### src/rtl/bp_wb_ctrl.sv
// Write-back sequencer: walks one output-buffer bank, issues two column-group
// reads per address under a credit limit, and streams the words out on AXI4-Stream.
module bp_wb_ctrl #(
  parameter int BP_COLS          = 18,
  parameter int BP_OUT_BUF_DEPTH = 9,
  parameter int RD_LAT           = 2,
  parameter int FIFO_DEPTH       = 4
) (
  input  logic                                  clk,
  input  logic                                  rst_n,
  input  logic                                  start,
  input  logic [BP_OUT_BUF_DEPTH-1:0]           num_rows,
  input  logic                                  bank_sel,
  output logic                                  busy,
  output logic                                  done,
  output logic [2:0]                            bp_out_buf_wb_en,
  output logic [BP_COLS*BP_OUT_BUF_DEPTH-1:0]   bp_out_buf_wb_addr,
  output logic                                  bp_out_buf_wb_sel,
  input  logic [127:0]                          bp_out_wb_data,
  output logic [127:0]                          m_axis_wb_tdata,
  output logic                                  m_axis_wb_tvalid,
  input  logic                                  m_axis_wb_tready,
  output logic                                  m_axis_wb_tlast
);

  localparam int DATA_W = 128;
  localparam int AW     = BP_OUT_BUF_DEPTH;
  localparam int PTR_W  = $clog2(FIFO_DEPTH);
  localparam int CNT_W  = $clog2(FIFO_DEPTH + 1);
  localparam logic [CNT_W:0] DEPTH_C = (CNT_W+1)'(FIFO_DEPTH);

  typedef enum logic [1:0] {IDLE, ISSUE, DRAIN, DONE} state_t;

  state_t            state, state_nxt;
  logic [AW-1:0]     rows, addr_cnt;
  logic              grp;
  logic [CNT_W-1:0]  fifo_count, inflight;
  logic [CNT_W:0]    credit_used;
  logic              issue, last_issue, push, push_last, pop, head_last;
  logic [RD_LAT-1:0] vld_p, last_p;
  logic [PTR_W-1:0]  wr_ptr, rd_ptr;
  logic [DATA_W-1:0] fifo_data [FIFO_DEPTH];
  logic              fifo_last [FIFO_DEPTH];

  // Issue stage: a read goes out only if its word is guaranteed a FIFO slot on arrival.
  assign credit_used = {1'b0, fifo_count} + {1'b0, inflight};
  assign issue       = (state == ISSUE) && (credit_used < DEPTH_C);
  assign last_issue  = grp && (addr_cnt == rows - AW'(1));

  assign bp_out_buf_wb_en   = {2'b00, grp};
  assign bp_out_buf_wb_addr = {BP_COLS{addr_cnt}};

  // Arrival stage: end of the read-latency delay line writes the FIFO.
  assign push      = vld_p[RD_LAT-1];
  assign push_last = last_p[RD_LAT-1];

  // Output stage
  assign head_last        = fifo_last[rd_ptr];
  assign m_axis_wb_tvalid = (fifo_count != '0);
  assign m_axis_wb_tdata  = m_axis_wb_tvalid ? fifo_data[rd_ptr] : '0;
  assign m_axis_wb_tlast  = m_axis_wb_tvalid & head_last;
  assign pop              = m_axis_wb_tvalid & m_axis_wb_tready;

  always_comb begin
    state_nxt = state;
    case (state)
      IDLE:  if (start) state_nxt = (num_rows == '0) ? DONE : ISSUE;
      ISSUE: if (issue && last_issue) state_nxt = DRAIN;
      DRAIN: if (pop && head_last) state_nxt = DONE;
      DONE:  state_nxt = IDLE;
      default: state_nxt = IDLE;
    endcase
  end

  always_ff @(posedge clk or negedge rst_n) begin
    if (!rst_n) begin
      state             <= IDLE;
      busy              <= 1'b0;
      done              <= 1'b0;
      rows              <= '0;
      addr_cnt          <= '0;
      grp               <= 1'b0;
      bp_out_buf_wb_sel <= 1'b0;
      vld_p             <= '0;
      inflight          <= '0;
      fifo_count        <= '0;
      wr_ptr            <= '0;
      rd_ptr            <= '0;
    end else begin
      state <= state_nxt;
      done  <= (state == DONE);
      if (state == IDLE && start) begin
        rows              <= num_rows;
        bp_out_buf_wb_sel <= bank_sel;
        addr_cnt          <= '0;
        grp               <= 1'b0;
        busy              <= 1'b1;
      end else if (state == DONE) begin
        busy <= 1'b0;
      end
      // The final issue leaves the counters parked so wb_en/wb_addr hold.
      if (issue && !last_issue) begin
        grp <= ~grp;
        if (grp) addr_cnt <= addr_cnt + AW'(1);
      end
      vld_p[0] <= issue;
      for (int i = 1; i < RD_LAT; i++) vld_p[i] <= vld_p[i-1];
      case ({issue, push})
        2'b10:   inflight <= inflight + CNT_W'(1);
        2'b01:   inflight <= inflight - CNT_W'(1);
        default: inflight <= inflight;
      endcase
      case ({push, pop})
        2'b10:   fifo_count <= fifo_count + CNT_W'(1);
        2'b01:   fifo_count <= fifo_count - CNT_W'(1);
        default: fifo_count <= fifo_count;
      endcase
      if (push) wr_ptr <= wr_ptr + PTR_W'(1);
      if (pop)  rd_ptr <= rd_ptr + PTR_W'(1);
    end
  end

  always_ff @(posedge clk) begin
    last_p[0] <= issue & last_issue;
    for (int i = 1; i < RD_LAT; i++) last_p[i] <= last_p[i-1];
    if (push) begin
      fifo_data[wr_ptr] <= bp_out_wb_data;
      fifo_last[wr_ptr] <= push_last;
    end
  end

endmodule

### config.mk
export PLATFORM = asap7
export DESIGN_NAME = bp_wb_ctrl
export DESIGN_NICKNAME = d
export VERILOG_FILES = /design/src/rtl/bp_wb_ctrl.sv
export SDC_FILE = /design/constraint.sdc
export NUM_CORES = 1
export LEC_CHECK = 0
export BUFFER_PORTS_ARGS = -buffer_cell BUFx4_ASAP7_75t_R
export CAP_MARGIN = 0
export CORE_MARGIN = 1.2
export CORE_UTILIZATION = 64
export CORNER = BC
export CTS_BUF_LIST = BUFx2_ASAP7_75t_R BUFx4_ASAP7_75t_R BUFx8_ASAP7_75t_R
export CTS_CLUSTER_DIAMETER = 40
export DETAILED_ROUTE_END_ITERATION = 10
export PLACE_DENSITY_LB_ADDON = 0.3
export SLEW_MARGIN = 10
export SYNTH_ARGS = -nofsm -noshare
export SYNTH_HDL_FRONTEND = slang
export SYNTH_SLANG_ARGS = --single-unit
### constraint.sdc
# times in ps, capacitances in fF
create_clock -name clk -period 680 [get_ports clk]
set_clock_uncertainty 15 [all_clocks]
set_input_delay 68 -clock clk [delete_from_list [all_inputs] [get_ports clk]]
set_output_delay 68 -clock clk [all_outputs]
set_load 3 [all_outputs]
==> metrics, run 1 <==
status finished, final reports clean; Seq cells post-synth 554; number of routed nets with antenna violations 0; Finished Core Util 73.2%; IO buf count 437; dpl cells 3348; CP Data Required Time 597 ps; Slew Viols, Final 0; largest net degree at the start of global routing 132; leading area contributor after synthesis DFFHQNx1; Max clock buf depth 3; Critical R2R Launch vld_p[1]$_DFF_PN0_; 1st-iter DRT viols 771; min-delay worst type in2reg; Core Footprint 583 sq um; TritonCTS Sinks 554; Async SR Flop Fraction 6.50%; post-CTS sizing 0; power per standard cell area 18800 nW/um^2; DR WL/cell 2.25 microns; largest family of logic cells by synthesized area compound AO/OA/AOI/OAI gates; Seq/Total Area, Yosys 43.5%; nets 3451; Period minus WS final 529 ps; Post-DP HPWL 5080 microns; Post CTS Setup Buffer Count 0; critical path launch point rd_ptr[0]$_DFFE_PN0P_; unrepaired setup endpoints after global routing no; wire length on M2 2750 microns; M4 routed WL 1070 microns; final hold violation count 0; CTS tree built; number of global-route vias before repair 24900; Post-Synthesis Cell Area 379 sq um; most frequent cell after synthesis AO21x1; GPL Wtd Cong 0.583; adder and majority gate portion of the synthesized area 0.0886%; clock slew at reported path FFs 12 ps; grt total ovfl 0; Period Utilization, post-route 77.7%; CP endpoint kind output pin; Post-Layout Cell Count 3532; setup TNS 0 ps; critical path class reg2out; XOR/XNOR Fraction of Synth Area 0.940%; die height 26.7 microns; Max Clk Rate 1890 MHz; routed wire length 7940 microns; DRC violations left 0; crit-path max FO 88; top cells by area, synth DFFHQNx1, AO21x1, NOR2x1; total of warnings raised by yosys 1; M3 wire length 3840 microns; die footprint 714 sq um; worst setup margin 151 ps; via count 26600; share of cells above drive strength 1 36.6%; clk root buf BUFx8; CP arrival 446 ps; Seq. cell area 165 sq um; Max VDD drop 6.02 mV; share of the synthesized area in the top cell type 39.9%; Slew HR 0.616%; GRT Resource Usage Total 13.0%; compound-cell area share of the yosys netlist 24.5%; prevailing post-synth register cell DFFHQNx1; overall power 8010 uW; setup violators final 0; CP startpoint kind flop; post-synthesis simple-gate area fraction 20.2%; R2R Setup Slk 287 ps; first-pass GRT wire length 12300 microns; multi-input logic area 174 sq um; Leak Pwr 0.266 uW; H-Tree Depth 2; TritonCTS Buffers 60; synth-to-layout area growth 12.6%; vias per cell 7.53; Chip Width 26.7 microns; MaxCap Viol Count 0; pre-CTS setup slack 311 ps; initial core utilization 65.0%; worst slew pin tran 318 ps; post-synthesis cell type count 38; I/O pin cnt 440; # diodes 0; drt first pass iters 4; clock latency on the worst-skew pair 69 ps; fill count 2759; Post-Syn Instances 3057; Syn Area/Cell 0.124 sq um; top cells by count, synth AO21x1, DFFHQNx1, NOR2x1; hold wc startpoint bp_out_wb_data[48]; hold-fix buffer count after cts 36; FP Rows 89
-- worst paths after layout --
check,depth (start not counted),end
max,5,m_axis_wb_tdata[112]
max in group asynchronous,2,rd_ptr[1]$_DFFE_PN0P_
max reg2reg,5,fifo_data[0][99]$_DFFE_PP_
min,2,fifo_data[1][48]$_DFFE_PP_
min in group asynchronous,2,rows[3]$_DFFE_PN0P_
min reg2reg,1,last_p[1]$_DFF_P_
-- state kept, by name, indices dropped and copies added (netlist names) --
name and flops:
busy 1, rd_ptr 2, inflight 3, addr_cnt 9, rows 9, last_p 2
fifo_count 3, done 1, bp_out_buf_wb_sel 1, wr_ptr 2, vld_p 2, grp 1
fifo_data 512, state 2, fifo_last 4
-- cell type report --
| cell class | count | share of cell area (%) |
|---|---|---|
| Multi-Input combinational cell | 1832 | 40.7 |
| Inverter | 285 | 2.93 |
| Tie cell | 38 | 0.390 |
| Clock buffer | 103 | 3.62 |
| Clock inverter | 5 | 0.0786 |
| Tap cell | 178 | 1.22 |
| Sequential cell | 554 | 38.6 |
| Timing Repair Buffer | 537 | 12.4 |
-- per-stage QoR --
step,cell area [sq um],hold slack [ps]
floorplan,380,13.2
global placement,405,14.5
detailed placement,405,14.5
CTS,423,0.0358
global route,426,0.0450
finish,426,3.69
-- power breakdown --
group | switching [uW] | total (uW) | leakage (uW) | internal, uW
registers | 440 | 2720 | 0.0859 | 2270
logic | 1930 | 4310 | 0.167 | 2380
clock network | 428 | 990 | 0.0131 | 562
total | 2800 | 8010 | 0.266 | 5220
-- layout by cell type (no fill, tap or decap), types with 2 or more instances in the layout --
cell / count
INVx1: 282
NOR2x1: 403
NAND2x1: 268
OAI21x1: 2
OR4x1: 5
INVx2: 6
BUFx8: 77
DFFHQNx1: 518
AOI21x1: 5
OR3x1: 12
NAND2x2: 2
AND3x4: 3
XNOR2x1: 2
OA211x2: 259
AND3x1: 16
BUFx2: 100
AO21x2: 5
DFFASRHQNx1: 36
OAI22x1: 5
OR3x2: 2
XNOR2x2: 13
NAND3x1: 2
AND4x1: 5
AND2x2: 134
BUFx3: 12
AO21x1: 524
TIEHIx1: 36
TIELOx1: 2
BUFx6f: 12
OR2x2: 8
BUFx4: 439
AND4x2: 2
XOR2x2: 7
OA21x2: 140
-- worst max-delay path, stage by stage, from the launching register on --
cell,delay [ps]
DFFASRHQNx1,117
BUFx6f,45
NAND2x1,45
OA211x2,25
OA21x2,18
BUFx4,20
-- cells by family (layout without fill, tap and decap cells) --
group | Yosys count | count (layout)
compound gates | 942 | 942
simple gates | 866 | 866
buf+inv | 669 | 930
flops | 554 | 554
xor+xnor | 22 | 22
fa+ha+maj | 2 | 2
other cells | 2 | 38
-- metal layers --
layer,GRT usage [%],share of wire (%)
M2,28.9,35
M3,26.4,48
M4,5.05,14
M5,3.05,3.6
M6,0,0
M7,0,0
Note: power is estimated with default switching activity, not from simulation.
==> run 2, diff against run 1 <==
--- a/config.mk
+++ b/config.mk
@@ -5,10 +5,11 @@
 export SDC_FILE = /design/constraint.sdc
 export NUM_CORES = 1
 export LEC_CHECK = 0
+export ABC_AREA = 1
 export BUFFER_PORTS_ARGS = -buffer_cell BUFx4_ASAP7_75t_R
 export CAP_MARGIN = 0
 export CORE_MARGIN = 1.2
-export CORE_UTILIZATION = 64
+export CORE_UTILIZATION = 53
 export CORNER = BC
 export CTS_BUF_LIST = BUFx2_ASAP7_75t_R BUFx4_ASAP7_75t_R BUFx8_ASAP7_75t_R
 export CTS_CLUSTER_DIAMETER = 40
==> constraint.sdc (replaced) <==
# times in ps, capacitances in fF
create_clock -name clk -period 440 [get_ports clk]
set_clock_uncertainty 15 [all_clocks]
set_input_delay 44 -clock clk [delete_from_list [all_inputs] [get_ports clk]]
set_output_delay 44 -clock clk [all_outputs]
set_load 3 [all_outputs]
==> run 2 against run 1 <==
Effect of this change:
- the run now ends with slew limit unresolved
- final cell count is 3.8% higher
- critical path depth stayed put
- core utilization is 9.4 points lower
- flip-flop and latch count stayed put
- first-iteration DRC count is 36% lower
- worst setup slack worse by 150 ps
- cell area is 3.5% higher
- area after synthesis is 2.0% lower
- die area is 17% higher
==> metrics, run 2 <==
Seq/Total Area, Yosys 44.4%; commonest non-fill, non-tap cells in the layout AO21x1, DFFHQNx1, BUFx4; grt total ovfl 0; reg2reg path depth 9; TritonCTS Buffers 61; synth-to-layout area growth 18.9%; 1st-iter DRT viols 491; power per standard cell area 26400 nW/um^2; Comb pwr share 50.4%; fill count 3318; R2R Setup Slk 118 ps; IO buf count 437; clock slew at reported path FFs 12 ps; unrepaired setup endpoints after global routing no; Period minus WS final 436 ps; min-delay worst type in2async; final hold violation count 0; pre-CTS setup slack 124 ps; share of the synthesized area in the top cell type 40.7%; die footprint 833 sq um; Hold Slack 3.02 ps; setup TNS 0 ps; die height 28.9 microns; critical path class reg2out; CTS tree built; TritonCTS Sinks 554; # diodes 0; most frequent cell after synthesis AO21x1; Sw Pwr 4010 uW; largest registers fifo_data: 512 flops, addr_cnt: 9 flops, rows: 9 flops; clock latency on the worst-skew pair 68 ps; reg2reg end addr_cnt[1]$_DFF_PN0_; post-route cell area 441 sq um; Max VDD drop 10.1 mV; switching part of the total 34.5%; top cells by count, synth AO21x1, DFFHQNx1, BUFx2; GRT Resource Usage Total 11.7%; worst setup margin 3.59 ps; Slew Viols, Final 39; Max Clk Rate 2290 MHz; clk root buf BUFx8; Top reg by flops fifo_data; area post-placement 403 sq um; total of warnings raised by yosys 1; I/O pin cnt 440; MaxCap Viol Count 0; initial core utilization 53.7%; most common cell after layout, fill and taps aside AO21x1; top cells by area, synth DFFHQNx1, AO21x1, BUFx2; Slew HR -13.7%; via count 27100; CP startpoint kind flop; nets 3520; Chip Width 28.9 microns; DR WL/cell 2.24 microns; DRC violations left 0; Leak Pwr 0.268 uW; Post CTS Setup Buffer Count 0; Syn Area/Cell 0.130 sq um; sequential group share of total power 36.3%; drt first pass iters 4; Async SR Flop Fraction 6.50%; first-pass GRT wire length 13100 microns; routed wire length 8210 microns; number of global-route vias before repair 25700; Seq cells post-synth 554; FP Rows 97; failing checks slew limit; Clock power frac 13.3%; worst slew pin tran 364 ps; Post-Syn Instances 2857; H-Tree Depth 2; GPL Wtd Cong 0.560; vias per cell 7.40; post-CTS sizing 0; Core Footprint 692 sq um; Critical R2R Launch rows[0]$_DFFE_PN0P_; flip-flop count of the largest register after layout 512; largest net degree at the start of global routing 133; share of cells above drive strength 1 35.7%; leading area contributor after synthesis DFFHQNx1; post-synthesis cell type count 35; Max clock buf depth 3; CP Data Required Time 381 ps; Post-DP HPWL 5250 microns; setup violators final 0; status complete, but fails checks; crit-path max FO 132; Post-Synthesis Cell Area 371 sq um; CP arrival 377 ps; CP endpoint kind output pin; Period Utilization, post-route 99.2%; prevailing post-synth register cell DFFHQNx1; internal power 7620 uW; number of routed nets with antenna violations 0
run 2: worst max-delay path by stage:
stage	from	to	slack, ps	cells after the start
after floorplan	rows[0]$_DFFE_PN0P_	addr_cnt[5]$_DFF_PN0_	178	10
after global placement	rows[0]$_DFFE_PN0P_	addr_cnt[8]$_DFF_PN0_	128	9
after detailed placement	rows[0]$_DFFE_PN0P_	addr_cnt[2]$_DFF_PN0_	124	9
after CTS	rd_ptr[0]$_DFFE_PN0P_	m_axis_wb_tdata[52]	59	6
after global routing	rd_ptr[0]$_DFFE_PN0P_	m_axis_wb_tdata[52]	43	6
final	rd_ptr[1]$_DFFE_PN0P_	m_axis_wb_tdata[82]	4	5
run 2: logic make-up (layout without fill, tap and decap cells):
logic type      count (synthesis)  after routing  synth area share [%]
simple gates                  634            634                  15.3
xor+xnor                       20             20                 0.868
flops                         554            554                  44.4
other cells                     2             38                0.0236
buf+inv                       424            955                  8.13
fa+ha+maj                       2              2                0.0904
compound gates               1221           1221                  31.2
run 2: layer usage:
| layer | up-vias | track usage, % | wire, microns |
|---|---|---|---|
| M2 | 14600 | 27.7 | 3070 |
| M5 | 0 | 2.73 | 304 |
| M6 | 0 | 0 | 0 |
| M1 | 10400 | - | - |
| M3 | 1766 | 23.2 | 3900 |
| M7 | - | 0 | 0 |
| M4 | 336 | 3.31 | 943 |
run 2: timing repair:
| item | in CTS | in global routing |
|---|---|---|
| endpoints found under the setup margin | 0 | 0 |
| hold endpoints to repair | 560 | 0 |
| hold buffers | 308 | 0 |
run 2: stage by stage:
stage	util, %	std cells	power [uW]
after global routing	63.8	3667	12000
after floorplan	-	2893	8710
final	63.8	3667	11600
after detailed placement	58.3	3249	10000
after CTS	63.8	3667	11600
after global placement	58.3	3249	9950
run 2: area by class of cell:
class / instances / area [sq um] / share of cell area [%]
clock buffer: 99 / 15.2 / 3.45
tap: 243 / 7.09 / 1.61
tie: 38 / 1.66 / 0.377
clock inverter: 11 / 0.714 / 0.162
inverter: 43 / 1.95 / 0.443
sequential: 554 / 165 / 37.3
multi-input combinational: 1877 / 177 / 40.0
timing repair buffer: 802 / 73.3 / 16.6
run 2: worst max-delay path, cell delays in order, from the launching register on:
cell and delay (ps):
DFFASRHQNx1 57, BUFx6f 32, AO21x1 53, AO21x1 19, AOI21x1 11, BUFx4 25
run 2: power groups by stage:
stage | registers, uW | clock network (uW) | logic (uW)
floorplan | 4200 | 0 | 4520
global placement | 4260 | 0 | 5690
detailed placement | 4280 | 0 | 5740
CTS | 4220 | 1550 | 5870
global route | 4280 | 1610 | 6110
finish | 4230 | 1540 | 5870
==> run 3, diff against run 2 <==
--- a/config.mk
+++ b/config.mk
@@ -9,7 +9,7 @@
 export BUFFER_PORTS_ARGS = -buffer_cell BUFx4_ASAP7_75t_R
 export CAP_MARGIN = 0
 export CORE_MARGIN = 1.2
-export CORE_UTILIZATION = 53
+export CORE_UTILIZATION = 64
 export CORNER = BC
 export CTS_BUF_LIST = BUFx2_ASAP7_75t_R BUFx4_ASAP7_75t_R BUFx8_ASAP7_75t_R
 export CTS_CLUSTER_DIAMETER = 40
==> constraint.sdc (replaced) <==
# times in ps, capacitances in fF
create_clock -name clk -period 550 [get_ports clk]
set_clock_uncertainty 15 [all_clocks]
set_input_delay 55 -clock clk [delete_from_list [all_inputs] [get_ports clk]]
set_output_delay 55 -clock clk [all_outputs]
set_load 3 [all_outputs]
==> run 3 against run 2 <==
Effect of this change:
- the run still ends with slew limit unresolved
- flip-flop and latch count unchanged
- non-clock buffer count down 113
- die area down 16%
- worst hold slack improved by 0.44 ps
- largest cell class unchanged
- largest power group unchanged
==> metrics, run 3 (synthesis results as in run 2) <==
Worst path most repeated cell AO21x1; Max clock buf depth 3; # diodes 0; Crit path buffers/inverters 2; number of routed nets with antenna violations 0; DRC violations left 0; CP endpoint kind output pin; GRT Resource Usage Total 13.4%; Post CTS Setup Buffer Count 0; TritonCTS Sinks 554; Max VDD drop 8.02 mV; CTS tree built; unrepaired setup endpoints after global routing no; Worst path max stage delay 54 ps; Period Utilization, post-route 86.5%; commonest non-fill, non-tap cells in the layout AO21x1, DFFHQNx1, BUFx4; Period minus WS final 476 ps; Finished Core Util 75.4%; wire length on M2 2780 microns; crit-path max FO 129; CP arrival 406 ps; power per standard cell area 21500 nW/um^2; nets 3406; Leak Pwr 0.261 uW; min-delay worst type in2reg; worst slew pin tran 450 ps; first-pass GRT wire length 12700 microns; Core Footprint 571 sq um; Top reg by flops fifo_data; critical path class reg2out; IO buf count 437; Chip Width 26.5 microns; grt total ovfl 0; TritonCTS Buffers 60; Top delay family on crit path compound AO/OA/AOI/OAI gates; Post-DP HPWL 5000 microns; largest net degree at the start of global routing 160; DR WL/cell 2.29 microns; fill count 2519; pre-CTS setup slack 130 ps; synth-to-layout area growth 16.0%; drt first pass iters 4; number of global-route vias before repair 25400; clock slew at reported path FFs 12 ps; most common cell after layout, fill and taps aside AO21x1; share of cells above drive strength 1 33.5%; Slew HR -40.5%; status complete, but fails checks; FP Rows 88; I/O pin cnt 440; setup violators final 0; Max Clk Rate 2100 MHz; hold-fix buffer count after cts 214; M3 wire length 3900 microns; routed wire length 7990 microns; 1st-iter DRT viols 500; flip-flop count of the largest register after layout 512; post-CTS sizing 0; CP max stage cell AO21x1; dpl cells 3153; post-route cell area 430 sq um; clk root buf BUFx8; largest registers fifo_data: 512 flops, addr_cnt: 9 flops, rows: 9 flops; worst setup margin 74.3 ps; MaxCap Viol Count 0; die height 26.5 microns; CP Data Required Time 480 ps; H-Tree Depth 2; CP startpoint kind flop; Slew Viols, Final 58; clock latency on the worst-skew pair 68 ps; vias per cell 7.71; failing checks slew limit; die footprint 701 sq um; area post-placement 398 sq um; initial core utilization 65.0%; Post-Layout Cell Count 3485; setup TNS 0 ps; crit-path cells BUFx6f, AO21x1, AO21x1, AOI21x1, BUFx4; final hold violation count 0; GPL Wtd Cong 0.566; via count 26900; M4 routed WL 990 microns
run 3: worst min-delay path, cell delays in order:
cell and delay, ps:
BUFx2 11, BUFx4 18, AO21x1 15
run 3: area by class of cell:
type	count	area [sq um]	share of cell area, %
tie	38	1.66	0.386
clock buffer	99	14.9	3.46
inverter	43	1.95	0.454
clock inverter	9	0.598	0.139
tap	176	5.13	1.19
sequential	554	165	38.3
multi-input combinational	1877	177	41.0
timing repair buffer	689	64.9	15.1
run 3: routing by layer:
metal | GRT usage [%] | up-vias | share of wire (%)
M4 | 3.70 | 373 | 12
M3 | 27.4 | 1994 | 49
M5 | 3.45 | 0 | 4.0
M6 | 0 | 0 | 0
M7 | 0 | - | 0
M2 | 30.9 | 14300 | 35
M1 | - | 10200 | -
run 3: power breakdown:
group | internal [uW] | leakage [uW] | switching (uW)
Combinational | 2570 | 0.162 | 2090
Clock | 673 | 0.0128 | 531
Sequential | 2840 | 0.0859 | 560
Total | 6090 | 0.261 | 3180
run 3: path summary, 6_finish.rpt:
path                                       startpoint                            end  slack [ps]  cells after the start
worst max-delay path            rd_ptr[0]$_DFFE_PN0P_            m_axis_wb_tdata[99]          74                      5
worst min-delay path               bp_out_wb_data[80]     fifo_data[1][80]$_DFFE_PP_           3                      3
worst max register to register     vld_p[1]$_DFF_PN0_     fifo_data[0][52]$_DFFE_PP_         216                      6
worst min register to register      last_p[0]$_DFF_P_              last_p[1]$_DFF_P_          14                      1
max in group asynchronous                       rst_n          wr_ptr[1]$_DFFE_PN0P_         470                      3
min in group asynchronous                       rst_n  bp_out_buf_wb_sel$_DFFE_PN0P_          16                      3
run 3: stage by stage:
stage,hold slack (ps),total power (uW)
5_1_grt,0.141,9500
3_5_place_dp,14.3,7990
3_3_place_gp,13.4,7930
2_1_floorplan,13.2,6970
4_1_cts,0.00686,9210
6_report,3.46,9270
